### config.mk
export PLATFORM = ihp-sg13g2
export DESIGN_NAME = pkt_arb
export DESIGN_NICKNAME = d
export VERILOG_FILES = /design/src/rtl/pkt_pkg.sv /design/src/rtl/pkt_arb_rr_pick.sv /design/src/rtl/pkt_arb.sv
export SDC_FILE = /design/constraint.sdc
export NUM_CORES = 1
export LEC_CHECK = 0
export BUFFER_PORTS_ARGS = -buffer_cell sg13g2_buf_2
export CAP_MARGIN = 20
export CORE_UTILIZATION = 57
export DETAILED_ROUTE_END_ITERATION = 12
export GPL_TIMING_DRIVEN = 0
export HOLD_SLACK_MARGIN = 0.05
export PLACE_DENSITY = 0.81
export SLEW_MARGIN = 20
export SYNTH_ARGS = -nofsm -noshare
export SYNTH_HDL_FRONTEND = slang
export SYNTH_SLANG_ARGS = --single-unit
### constraint.sdc
create_clock -name clk -period 1.2 [get_ports clk]
set_input_delay 0.36 -clock clk [delete_from_list [all_inputs] [get_ports clk]]
set_output_delay 0.36 -clock clk [all_outputs]
set_load 0.05 [all_outputs]
### src/rtl/pkt_pkg.sv
// -----------------------------------------------------------------------------
// pkt_pkg
// Shared types for the packet-copy arbitration path.
//  arb_state_t : arbiter FSM encoding, also used when decoding state_out
//                (IDLE=0, START=1, WAIT=2, DONE=3).
//  N_REQ_DEF / TIMEOUT_DEF / TMO_W_DEF : default build parameters.
// No ports (package).
// -----------------------------------------------------------------------------
package pkt_pkg;

    typedef enum logic [1:0] {
        IDLE  = 2'd0,
        START = 2'd1,
        WAIT  = 2'd2,
        DONE  = 2'd3
    } arb_state_t;

    localparam int N_REQ_DEF   = 4;
    localparam int TIMEOUT_DEF = 1024;
    localparam int TMO_W_DEF   = 16;

endpackage

### src/rtl/pkt_arb_rr_pick.sv
// -----------------------------------------------------------------------------
// rr_pick
// Combinational round-robin selector. Returns the first set request bit at or
// after the pointer position, wrapping past N_REQ-1 back to 0. No state.
// Ports:
//  i_req   in  N_REQ          request vector
//  i_ptr   in  $clog2(N_REQ)  highest-priority channel index (must be < N_REQ)
//  o_valid out 1              at least one request is set
//  o_idx   out $clog2(N_REQ)  index of the winning channel (0 when !o_valid)
// -----------------------------------------------------------------------------
module rr_pick #(
    parameter int N_REQ = 4
) (
    input  logic [N_REQ-1:0]         i_req,
    input  logic [$clog2(N_REQ)-1:0] i_ptr,
    output logic                     o_valid,
    output logic [$clog2(N_REQ)-1:0] o_idx
);

    localparam int CH_W = $clog2(N_REQ);

    // w_pos[k] is the channel sitting k places after the pointer; w_cand[k]
    // is its request bit, so w_cand is the request vector rotated to start
    // at the pointer.
    logic [CH_W-1:0]  w_pos [N_REQ];
    logic [N_REQ-1:0] w_cand;

    for (genvar gi = 0; gi < N_REQ; gi++) begin : g_rot
        logic [CH_W:0] w_sum;
        assign w_sum       = {1'b0, i_ptr} + (CH_W+1)'(gi);
        assign w_pos[gi]   = (w_sum >= (CH_W+1)'(N_REQ))
                             ? CH_W'(w_sum - (CH_W+1)'(N_REQ))
                             : CH_W'(w_sum);
        assign w_cand[gi]  = i_req[w_pos[gi]];
    end

    // Scan from the far end so the candidate closest to the pointer wins.
    always_comb begin
        o_valid = |i_req;
        o_idx   = '0;
        for (int k = N_REQ - 1; k >= 0; k--) begin
            if (w_cand[k]) begin
                o_idx = w_pos[k];
            end
        end
    end

endmodule

### src/rtl/pkt_arb.sv
// -----------------------------------------------------------------------------
// pkt_arb
// Round-robin scheduler sharing one packet-copy controller between N_REQ
// capture channels. Grants one channel, pulses xfer_start, then waits for
// xfer_done or a watchdog timeout, and reports done/err for that channel.
// Ports:
//  clk         in   1      clock, all logic on posedge
//  reset       in   1      synchronous, active-high
//  req         in   N_REQ  level request per channel (sampled in IDLE only)
//  gnt         out  N_REQ  one-hot grant, high START..DONE
//  done        out  N_REQ  1-cycle pulse, granted transfer finished
//  err         out  N_REQ  1-cycle pulse, granted transfer timed out
//  xfer_start  out  1      1-cycle start pulse to packet controller
//  xfer_chan   out  CH_W   granted channel index, stable START..DONE
//  xfer_done   in   1      completion from packet controller (WAIT only)
//  xfer_abort  out  1      1-cycle abort pulse on timeout
//  busy        out  1      high whenever the FSM is not IDLE
//  state_out   out  2      FSM state encoding (arb_state_t)
// -----------------------------------------------------------------------------
module pkt_arb
    import pkt_pkg::*;
#(
    parameter int N_REQ   = N_REQ_DEF,
    parameter int TIMEOUT = TIMEOUT_DEF,
    parameter int TMO_W   = TMO_W_DEF
) (
    input  logic                     clk,
    input  logic                     reset,
    input  logic [N_REQ-1:0]         req,
    output logic [N_REQ-1:0]         gnt,
    output logic [N_REQ-1:0]         done,
    output logic [N_REQ-1:0]         err,
    output logic                     xfer_start,
    output logic [$clog2(N_REQ)-1:0] xfer_chan,
    input  logic                     xfer_done,
    output logic                     xfer_abort,
    output logic                     busy,
    output logic [1:0]               state_out
);

    localparam int CH_W = $clog2(N_REQ);

    arb_state_t       r_state;
    arb_state_t       w_state_next;
    logic [N_REQ-1:0] r_gnt;
    logic [CH_W-1:0]  r_chan;
    logic [CH_W-1:0]  r_ptr;
    logic [TMO_W-1:0] r_wd;
    logic             r_ok;

    logic             w_valid;
    logic [CH_W-1:0]  w_idx;
    logic             w_tmo;
    logic [CH_W-1:0]  w_ptr_next;

    rr_pick #(
        .N_REQ (N_REQ)
    ) u_rr_pick (
        .i_req   (req),
        .i_ptr   (r_ptr),
        .o_valid (w_valid),
        .o_idx   (w_idx)
    );

    // Last WAIT cycle: the watchdog has counted TIMEOUT WAIT cycles.
    assign w_tmo      = (r_wd == TMO_W'(TIMEOUT - 1));
    assign w_ptr_next = (r_chan == CH_W'(N_REQ - 1)) ? '0 : r_chan + 1'b1;

    always_comb begin
        w_state_next = r_state;
        case (r_state)
            IDLE:    if (w_valid) w_state_next = START;
            START:   w_state_next = WAIT;
            WAIT:    if (xfer_done || w_tmo) w_state_next = DONE;
            DONE:    w_state_next = IDLE;
            default: w_state_next = IDLE;
        endcase
    end

    always_ff @(posedge clk) begin
        if (reset) begin
            r_state <= IDLE;
            r_gnt   <= '0;
            r_chan  <= '0;
            r_ptr   <= '0;
            r_wd    <= '0;
            r_ok    <= 1'b0;
        end else begin
            r_state <= w_state_next;
            case (r_state)
                IDLE: begin
                    if (w_valid) begin
                        r_gnt  <= N_REQ'(1) << w_idx;
                        r_chan <= w_idx;
                    end
                end
                START: begin
                    r_wd <= '0;
                end
                WAIT: begin
                    r_wd <= r_wd + 1'b1;
                    // Captured every WAIT cycle; only the value on the exit
                    // cycle matters, so done beats a simultaneous timeout.
                    r_ok <= xfer_done;
                end
                DONE: begin
                    r_gnt <= '0;
                    r_ptr <= w_ptr_next;
                end
                default: begin
                    r_gnt <= '0;
                end
            endcase
        end
    end

    // Every output is a register or a decode of registers; r_gnt still holds
    // the one-hot channel during DONE, so it doubles as the done/err mask.
    assign gnt        = r_gnt;
    assign xfer_chan  = r_chan;
    assign xfer_start = (r_state == START);
    assign busy       = (r_state != IDLE);
    assign state_out  = r_state;
    assign done       = ((r_state == DONE) &&  r_ok) ? r_gnt : '0;
    assign err        = ((r_state == DONE) && !r_ok) ? r_gnt : '0;
    assign xfer_abort = (r_state == DONE) && !r_ok;

endmodule

==> reports/qor.yml, run 1 <==
logic_synthesis:
  synth.top_cell.area_share_pct: 46.43
  ys_top_cells_by_count: "dfrbpq_1 (27), o21ai_1 (18), a21oi_1 (14), nand3_1 (14), nand2_1 (13)"
  ys_top_cells_by_area: "dfrbpq_1 (46%), o21ai_1 (5.7%), a21oi_1 (4.5%)"
  synth_ff_type: "dfrbpq_1"
  yosys.cell_types.count: 31
  synth_cells: 187
  syn_area_um2: 2849
  synth.largest_area_cell: "dfrbpq_1"
  ys_seq_area_share_pct: 46.43
  synth_seq_cells: 27
  yosysMostFrequentCell: "dfrbpq_1"
  synth.avg_cell_area_um2: 15.23
  synth_warnings: 1
layout:
  fin_util_pct: 85.35
  layout-drive-gt1-share_pct: 25.36
  n_antenna_cell: 0
  synthToLayoutAreaGrowth_pct: 42.87
  nets: 288
clocking:
  cts_tree: "done"
  cts-buffers-inserted: 5
  clk_root_buffer_cell: "buf_4"
  clkSlewWorstSetupHoldPaths_ns: 0.05
  cts_hold_buf: 0
  cts.sinks: 27
  cts_max_path_buffers: 2
  clk_latency_ns: 0.20
  cts.htree.levels: 2
sta:
  clock.fmax_ghz: 0.7490
  slew_violations: 0
  worst_pin_slew_ns: 0.2486
  fanout_violations: 0
  skew_ns: 0.004015
  setup_slack_ns: -0.1351
  rsz0062_at_grt: "true"
  min_period_over_period_pct: 111.3
  fin_crit_ns: 1.335
  finalHoldViolations: 0
  whs_ns: 0.3352
  slew_headroom_pct: 90.09
  setup_violations: 12
setup_path:
  path_delay_family: "buffers and inverters"
  slowest_delay_ns: 0.20
  endpoint_kind: "output port"
  cp-start-kind: "register"
  reg2reg_depth: 7
  cp_num_buf_inv: 4
  critical_path_arrival_ns: 0.98
  crit_slowest_cell: "dfrbpq_2"
  r2r_slack_ns: 0
  path_cells: "buf_8 > buf_16 > buf_16 > and3_2 > and2_2 > buf_8"
  path_depth: 6
  crit_type: "reg -> out"
  crit_required_ns: 0.84
  cp_max_fo: 4
die:
  initial_core_util_pct: 59.74
  die_w_um: 105.7
  tapCellCount: 0
  die_area_um2: 11170
  rows: 18
  core_um2: 4768
  die_h_um: 105.7
  io_pins: 26
grt:
  grt_overflow_total: 0
  grt_pass1_wl_mm: 10.12
  antenna_found_initial: 0
  grt_max_degree: 9
  grt_use_total_pct: 8.413
  grt_pass1_vias: 1575
power:
  worst_ir_drop_vdd_mv: 3.847
  p_per_area_nw_per_um2: 501.1
  leakagePower_nw: 82.53
status:
  violations: "setup timing"
  status: "finished with violations"
placed_design:
  place_hpwl_mm: 4.353
  portBuffers: 25
  gp_congestion: 0.4680
  post-place-ws_ns: -0.3764
detailed_routing:
  wirelength_mm: 7.377
  post-route-drc-count: 0
  wl_per_cell_um: 26.35
  drt-vias-per-instance: 6.396
  drt_iter0_drc: 169
  ant_nets: 0
  vias: 1791
  first_pass_iters: 4
worst_hold_path:
  worstHoldPathCells: 2
  hp-class: "reg -> reg"
run:
  drv_cap: 0
## state kept, by name, indices dropped and copies added, names as in the netlist
signal	flops
r_ok	1
state_out	2
r_ptr	2
r_wd	16
xfer_chan	2
gnt	4
## cells by family (layout without fill, tap and decap cells)
logic type	count (synthesis)	in the layout	share of synthesized area [%]
mux	4	4	2.611
xor+xnor	2	2	1.019
simple gates	99	99	32.61
other cells	1	27	0.2548
buf+inv	15	82	3.631
flops	27	27	46.43
compound gates	39	39	13.44
## layout make-up
type	count	area (µm²)
buffer	5	108.9
clock buffer	5	72.58
clock inverter	1	5.443
fill	166	698.5
inverter	8	61.69
multi-input combinational	144	1452
sequential	27	1328
tie	27	196.0
timing repair buffer	63	845.5
## stage by stage
stage	setup TNS, ns	area, µm²	total power, W	instances
6_report	-1.233	4070	0.002039	280
5_1_grt	-2.088	4070	0.002101	280
4_1_cts	-1.367	3841	0.001961	262
3_5_place_dp	-4.722	3382	0.001548	246
3_3_place_gp	-0.7584	3324	0.001530	238
2_1_floorplan	-0.4683	3097	0.001466	213
## path summary, 6_finish.rpt
path                              startpoint  endpoint
worst min-delay path                 r_wd[8]   r_wd[8]
worst min register to register       r_wd[8]   r_wd[8]
worst max register to register  state_out[0]   r_wd[9]
worst max-delay path            state_out[1]   done[0]
## cell usage in the layout, fill, tap and decap left out, drive strengths merged
master / n
or2: 12
mux2: 4
tiehi: 27
nor2: 10
and4: 1
or4: 1
nor3: 8
and2: 12
a21o: 3
a21oi: 16
nor2b: 6
xnor2: 2
a22oi: 1
and3: 2
nand4: 9
inv: 9
dfrbpq: 27
a221oi: 1
nand2: 13
nand2b: 5
buf: 73
nand3b: 4
nor4: 2
nand3: 14
o21ai: 18
## power breakdown
part	switching, W	internal, W
clock network	0.000199	0.000157
logic	0.000217	0.000191
registers	0.0000220	0.00125
total	0.000438	0.00160
## metal layers
layer   wire length, µm  vias up  share of wire (%)  global-route usage, %
Metal5                0        -                  0                      0
Metal4              693        0                9.4                  1.239
Metal3             2851      121                 39                  11.16
Metal2             3832      829                 52                  22.97
Metal1                -      841                  -                      -
## worst register-to-register path, stage delays in order (launching register included)
cell	delay [ns]
dfrbpq_2	0.20
buf_2	0.08
buf_8	0.08
nand2b_2	0.14
nor3_2	0.20
nand4_1	0.16
or2_1	0.15
a21oi_2	0.06
## repair_timing
action                                  CTS  global route
pin swaps                                 8            14
gates resized for setup                  40            19
setup buffers                            11            21
endpoints found under the setup margin   18            20
hold endpoints to repair                  0             0
No activity file was read; power rests on OpenSTA's default activity.
==> run 2: changes to the inputs <==
CELL_PAD_IN_SITES_DETAIL_PLACEMENT = 1   (was unset)
CELL_PAD_IN_SITES_GLOBAL_PLACEMENT = 1   (was unset)
CORE_UTILIZATION = 45   (was 57)
PLACE_DENSITY = unset   (was 0.81)
PLACE_DENSITY_LB_ADDON = 0.1   (was unset)
==> reports/qor.yml, run 2 (same netlist as run 1, synthesis figures left out) <==
power:
  leakagePower_nw: 113.6  # +38%
  power.total_w: 0.002026  # -0.64%
  worst_ir_drop_vdd_mv: 2.309  # -40%
  p_per_area_nw_per_um2: 499.0  # -0.42%
grt:
  grt_max_degree: 9  # unchanged
  grt_pass1_vias: 1744  # +11%
  grt_use_total_pct: 8.845  # +0.43 points
  antenna_found_initial: 0  # unchanged
  grt_overflow_total: 0  # unchanged
  grt_pass1_wl_mm: 12.49  # +23%
sta:
  fin_crit_ns: 1.306  # -0.02954 ns
  min_period_over_period_pct: 108.8  # -2.5 points
  skew_ns: 0.004616  # +0.0006009 ns
  setup_violations: 10  # -2
  setup_slack_ns: -0.1056  # +0.02954 ns
  rsz0062_at_grt: "true"
  clock.fmax_ghz: 0.7659  # +2.3%
  worst_pin_slew_ns: 0.2514  # +0.002767 ns
  fanout_violations: 0  # unchanged
  slew_violations: 0  # unchanged
  finalHoldViolations: 0  # unchanged
  slew_headroom_pct: 89.98  # -0.11 points
layout:
  largest_reg_flops: 16  # unchanged
  n_antenna_cell: 0  # unchanged
  most-common-layout-cells: "buf_1 (35), tiehi (27), dfrbpq_1 (22)"
  synthToLayoutAreaGrowth_pct: 42.55
  top_register: "r_wd"
  layout-drive-gt1-share_pct: 25.69  # +0.34 points
  mostFrequentLayoutCell: "buf_1"
  finish.instance_area_um2: 4061  # -0.22%
  nets: 295  # +2.4%
  fin_util_pct: 67.82  # -18 points
  finalNonFillerCells: 288  # +2.9%
placed_design:
  placed_area_um2: 3382  # unchanged
  gp_congestion: 0.4480  # -4.3%
  portBuffers: 25  # unchanged
  dpl.cell_count: 246  # unchanged
  post-place-ws_ns: -0.3869  # -0.01056 ns
  place_hpwl_mm: 5.073  # +17%
clocking:
  cts_tree: "done"
  clk_latency_ns: 0.19  # about the same
  cts_max_path_buffers: 2  # unchanged
  clkSlewWorstSetupHoldPaths_ns: 0.05  # about the same
  cts-buffers-inserted: 5  # unchanged
  cts.sinks: 27  # unchanged
  clk_root_buffer_cell: "buf_4"
  cts.htree.levels: 2  # unchanged
worst_hold_path:
  hp-class: "reg -> reg"
setup_path:
  critical_path_arrival_ns: 0.95  # -0.03 ns
  cp_max_fo: 5  # +1
  endpoint_kind: "output port"
  crit_required_ns: 0.84  # about the same
  cp-start-kind: "register"
  critPathMostFrequentCell: "buf_8"
  crit_type: "reg -> out"
  slowest_delay_ns: 0.21  # about the same
  path_cells: "buf_8 > buf_8 > nand2_2 > nor2_2 > and2_2 > buf_8"
  cp_num_buf_inv: 3  # -1
  path_delay_family: "simple AND/OR/NAND/NOR gates"
  crit_slowest_cell: "dfrbpq_2"
die:
  die_h_um: 114.6  # +8.4%
  io_pins: 26  # unchanged
  initial_core_util_pct: 47.58  # -12 points
  core_um2: 5988  # +26%
  die_area_um2: 13120  # +17%
  rows: 20  # +2
  die_w_um: 114.6  # +8.4%
  tapCellCount: 0  # unchanged
status:
  status: "finished with violations"
  violations: "setup timing"
detailed_routing:
  first_pass_iters: 4  # unchanged
  drt-vias-per-instance: 6.153  # -3.8%
  metal3_length_mm: 3.120  # +9.4%
  wirelength_mm: 8.507  # +15%
  ant_nets: 0  # unchanged
  drt_iter0_drc: 116  # -31%
  wl_metal2_mm: 4.893  # +28%
  post-route-drc-count: 0  # unchanged
  wl_per_cell_um: 29.54  # +12%
  wl_metal4_um: 493  # -29%
  vias: 1772  # -1.1%
run:
  drv_cap: 0  # unchanged
==> run 2: final timing paths <==
kind                 from       end  slack [ns]  cells after the start
max reg2reg  state_out[0]  r_wd[12]        0.01                      6
max          state_out[1]    err[0]       -0.11                      6
min reg2reg       r_wd[9]   r_wd[9]        0.33                      2
min               r_wd[9]   r_wd[9]        0.33                      2
==> run 2: routing by layer <==
| metal | vias up | GRT usage, % | share of wire (%) |
|---|---|---|---|
| Metal1 | 852 | - | - |
| Metal2 | 852 | 25.27 | 58 |
| Metal3 | 68 | 11.55 | 37 |
| Metal4 | 0 | 0.2947 | 5.8 |
| Metal5 | - | 0 | 0 |
==> run 2: final cells by class <==
| class | instances | area [µm²] |
|---|---|---|
| inverters | 8 | 58.06 |
| repair buffers | 70 | 814.7 |
| clock buffers | 6 | 79.83 |
| fillers | 411 | 1927 |
| multi-input cells | 144 | 1466 |
| flip-flops and latches | 27 | 1332 |
| clock inverters | 1 | 5.443 |
| tie cells | 27 | 196.0 |
| plain buffers | 5 | 108.9 |
==> run 2: repair_timing <==
| action | 4_1_cts | 5_1_grt |
|---|---|---|
| pin swaps | 11 | 9 |
| endpoints found under the setup margin | 25 | 22 |
| resized for setup | 43 | 15 |
| setup buffers | 21 | 24 |
| hold buffers | 0 | 0 |
==> run 2: through the flow <==
step	setup TNS [ns]	hold WS, ns
after floorplan	-0.4683	0.2883
after global placement	-0.8580	0.3038
after detailed placement	-6.187	0.3166
after CTS	-1.580	0.3314
after global routing	-1.654	0.3618
final	-0.8489	0.3343
==> run 2: worst min-delay path: stages (launching register included) <==
cell and delay [ns]:
dfrbpq_1 0.20, nand3_1 0.05, a21oi_2 0.05
==> run 2: power by group <==
part / internal, W / switching [W]
Sequential: 0.00125 / 0.0000239
Clock: 0.000166 / 0.000195
Combinational: 0.000169 / 0.000218
Total: 0.00159 / 0.000437
==> run 3: changes to the inputs <==
CORE_ASPECT_RATIO = 0.75   (was unset)
==> reports/qor.yml, run 3 (same netlist as run 1, synthesis figures left out) <==
clocking:
  cts-buffers-inserted: 5  # unchanged
  clkSlewWorstSetupHoldPaths_ns: 0.05  # about the same
  clk_root_buffer_cell: "buf_4"
  clk_latency_ns: 0.21  # +0.02 ns
  cts.sinks: 27  # unchanged
  cts.htree.levels: 2  # unchanged
  cts_tree: "done"
  cts_max_path_buffers: 2  # unchanged
sta:
  rsz0062_at_grt: "true"
  fin_crit_ns: 1.363  # +0.05747 ns
  fanout_violations: 0  # unchanged
  setup_violations: 14  # +4
  slew_headroom_pct: 85.52  # -4.5 points
  setup_slack_ns: -0.1631  # -0.05747 ns
  worst_pin_slew_ns: 0.3630  # +0.1116 ns
  finalHoldViolations: 0  # unchanged
  slew_violations: 0  # unchanged
  whs_ns: 0.3521  # +0.01782 ns
  min_period_over_period_pct: 113.6  # +4.8 points
  clock.fmax_ghz: 0.7336  # -4.2%
  setup_tns_ns: -1.738  # -0.8895 ns
  skew_ns: 0.006445  # +0.001829 ns
die:
  die_area_um2: 13180  # +0.44%
  die_w_um: 126.9  # +11%
  tapCellCount: 0  # unchanged
  rows: 17  # -15%
  die_h_um: 103.9  # -9.3%
  core_um2: 5861  # -2.1%
  io_pins: 26  # unchanged
  initial_core_util_pct: 48.61  # +1.0 points
layout:
  layout-drive-gt1-share_pct: 26.87  # +1.2 points
  fill_cells: 382  # -7.1%
  largest_reg_flops: 16  # unchanged
  n_antenna_cell: 0  # unchanged
  fin_util_pct: 71.95  # +4.1 points
  most-common-layout-cells: "buf_1 (39), tiehi (27), buf_2 (20)"
  nets: 301  # +2.0%
  top_register: "r_wd"
  synthToLayoutAreaGrowth_pct: 48.03
  mostFrequentLayoutCell: "buf_1"
power:
  p_per_area_nw_per_um2: 493.6  # -1.1%
  leakagePower_nw: 101.2  # -11%
  worst_ir_drop_vdd_mv: 2.912  # +26%
placed_design:
  place_hpwl_mm: 5.001  # -1.4%
  gp_congestion: 0.4480  # unchanged
  portBuffers: 25  # unchanged
detailed_routing:
  drt_iter0_drc: 196  # +69%
  wirelength_mm: 9.178  # +7.9%
  ant_nets: 0  # unchanged
  drt-vias-per-instance: 6.350  # +3.2%
  first_pass_iters: 4  # unchanged
  post-route-drc-count: 0  # unchanged
  wl_per_cell_um: 31.22  # +5.7%
  vias: 1867  # +5.4%
grt:
  grt_overflow_total: 0  # unchanged
  grt_max_degree: 9  # unchanged
  antenna_found_initial: 0  # unchanged
  grt_pass1_wl_mm: 11.81  # -5.5%
  grt_use_total_pct: 8.233  # -0.61 points
  grt_pass1_vias: 1709  # -2.0%
setup_path:
  path_cells: "buf_8 > buf_16 > buf_16 > and3_2 > and2_2 > buf_8"
  slowest_delay_ns: 0.21  # about the same
  crit_required_ns: 0.84  # about the same
  cp-start-kind: "register"
  path_delay_family: "buffers and inverters"
  crit_slowest_cell: "dfrbpq_2"
  cp_num_buf_inv: 4  # +1
  critical_path_arrival_ns: 1.00  # +0.05 ns
  endpoint_kind: "output port"
  cp_max_fo: 4  # -1
  crit_type: "reg -> out"
run:
  drv_cap: 0  # unchanged
status:
  status: "finished with violations"
  violations: "setup timing"
worst_hold_path:
  hp-class: "reg -> reg"
run 3: changes by cell type in the layout (fill, tap and decap cells not counted), moves of 3 or more:
cell      change
buf_1         +4
buf_16        +4
buf_8         -3
dfrbpq_1      -3
dfrbpq_2      +3
run 3: timing repair:
| item | CTS | global route |
|---|---|---|
| setup buffers | 18 | 28 |
| hold buffers | 0 | 0 |
| pin swaps | 9 | 17 |
| endpoints found under the setup margin | 25 | 27 |
| resized for setup | 44 | 24 |
| hold endpoints to repair | 0 | 0 |
run 3: metrics by stage:
| stage | cells | power [W] | setup WS (ns) | cell area, µm² |
|---|---|---|---|---|
| floorplan | 213 | 0.001466 | -0.1171 | 3097 |
| detailed placement | 246 | 0.001553 | -0.3442 | 3382 |
| global route | 294 | 0.002151 | -0.2144 | 4217 |
| CTS | 270 | 0.002005 | -0.1941 | 3921 |
| global placement | 238 | 0.001532 | -0.1420 | 3324 |
| finish | 294 | 0.002081 | -0.1631 | 4217 |
run 3: worst paths after layout:
path                      from       end  slack, ns  cells after the start
setup / recovery  state_out[1]   done[3]      -0.16                      6
hold / removal        r_wd[13]  r_wd[13]       0.35                      2
setup reg to reg  state_out[1]    gnt[3]      -0.10                      8
hold reg to reg       r_wd[13]  r_wd[13]       0.35                      2
run 3: layout make-up:
cell class | instances | area (µm²) | area share [%]
Tie cell | 27 | 196.0 | 4.647
Clock inverter | 1 | 5.443 | 0.1291
Sequential cell | 27 | 1337 | 31.71
Multi-Input combinational cell | 144 | 1457 | 34.55
Timing Repair Buffer | 76 | 963.4 | 22.85
Inverter | 8 | 68.95 | 1.635
Buffer | 5 | 108.9 | 2.582
Clock buffer | 6 | 79.83 | 1.893
run 3: where the power goes:
| part | switching [W] | internal [W] |
|---|---|---|
| clock | 0.000206 | 0.000166 |
| combinational | 0.000234 | 0.000200 |
| sequential | 0.0000205 | 0.00125 |
run 3: worst reg2reg max path: stages (launching register included):
cell and delay (ns):
dfrbpq_2 0.21, buf_1 0.07, buf_2 0.09, or2_1 0.12, or2_1 0.14, buf_8 0.09
nand3b_1 0.19, buf_1 0.14, o21ai_1 0.11
run 3: metal layers:
metal   wire length, µm  track usage [%]
Metal2             5056            22.63
Metal3             3443            11.51
Metal4              661           0.1796
Metal5               17                0
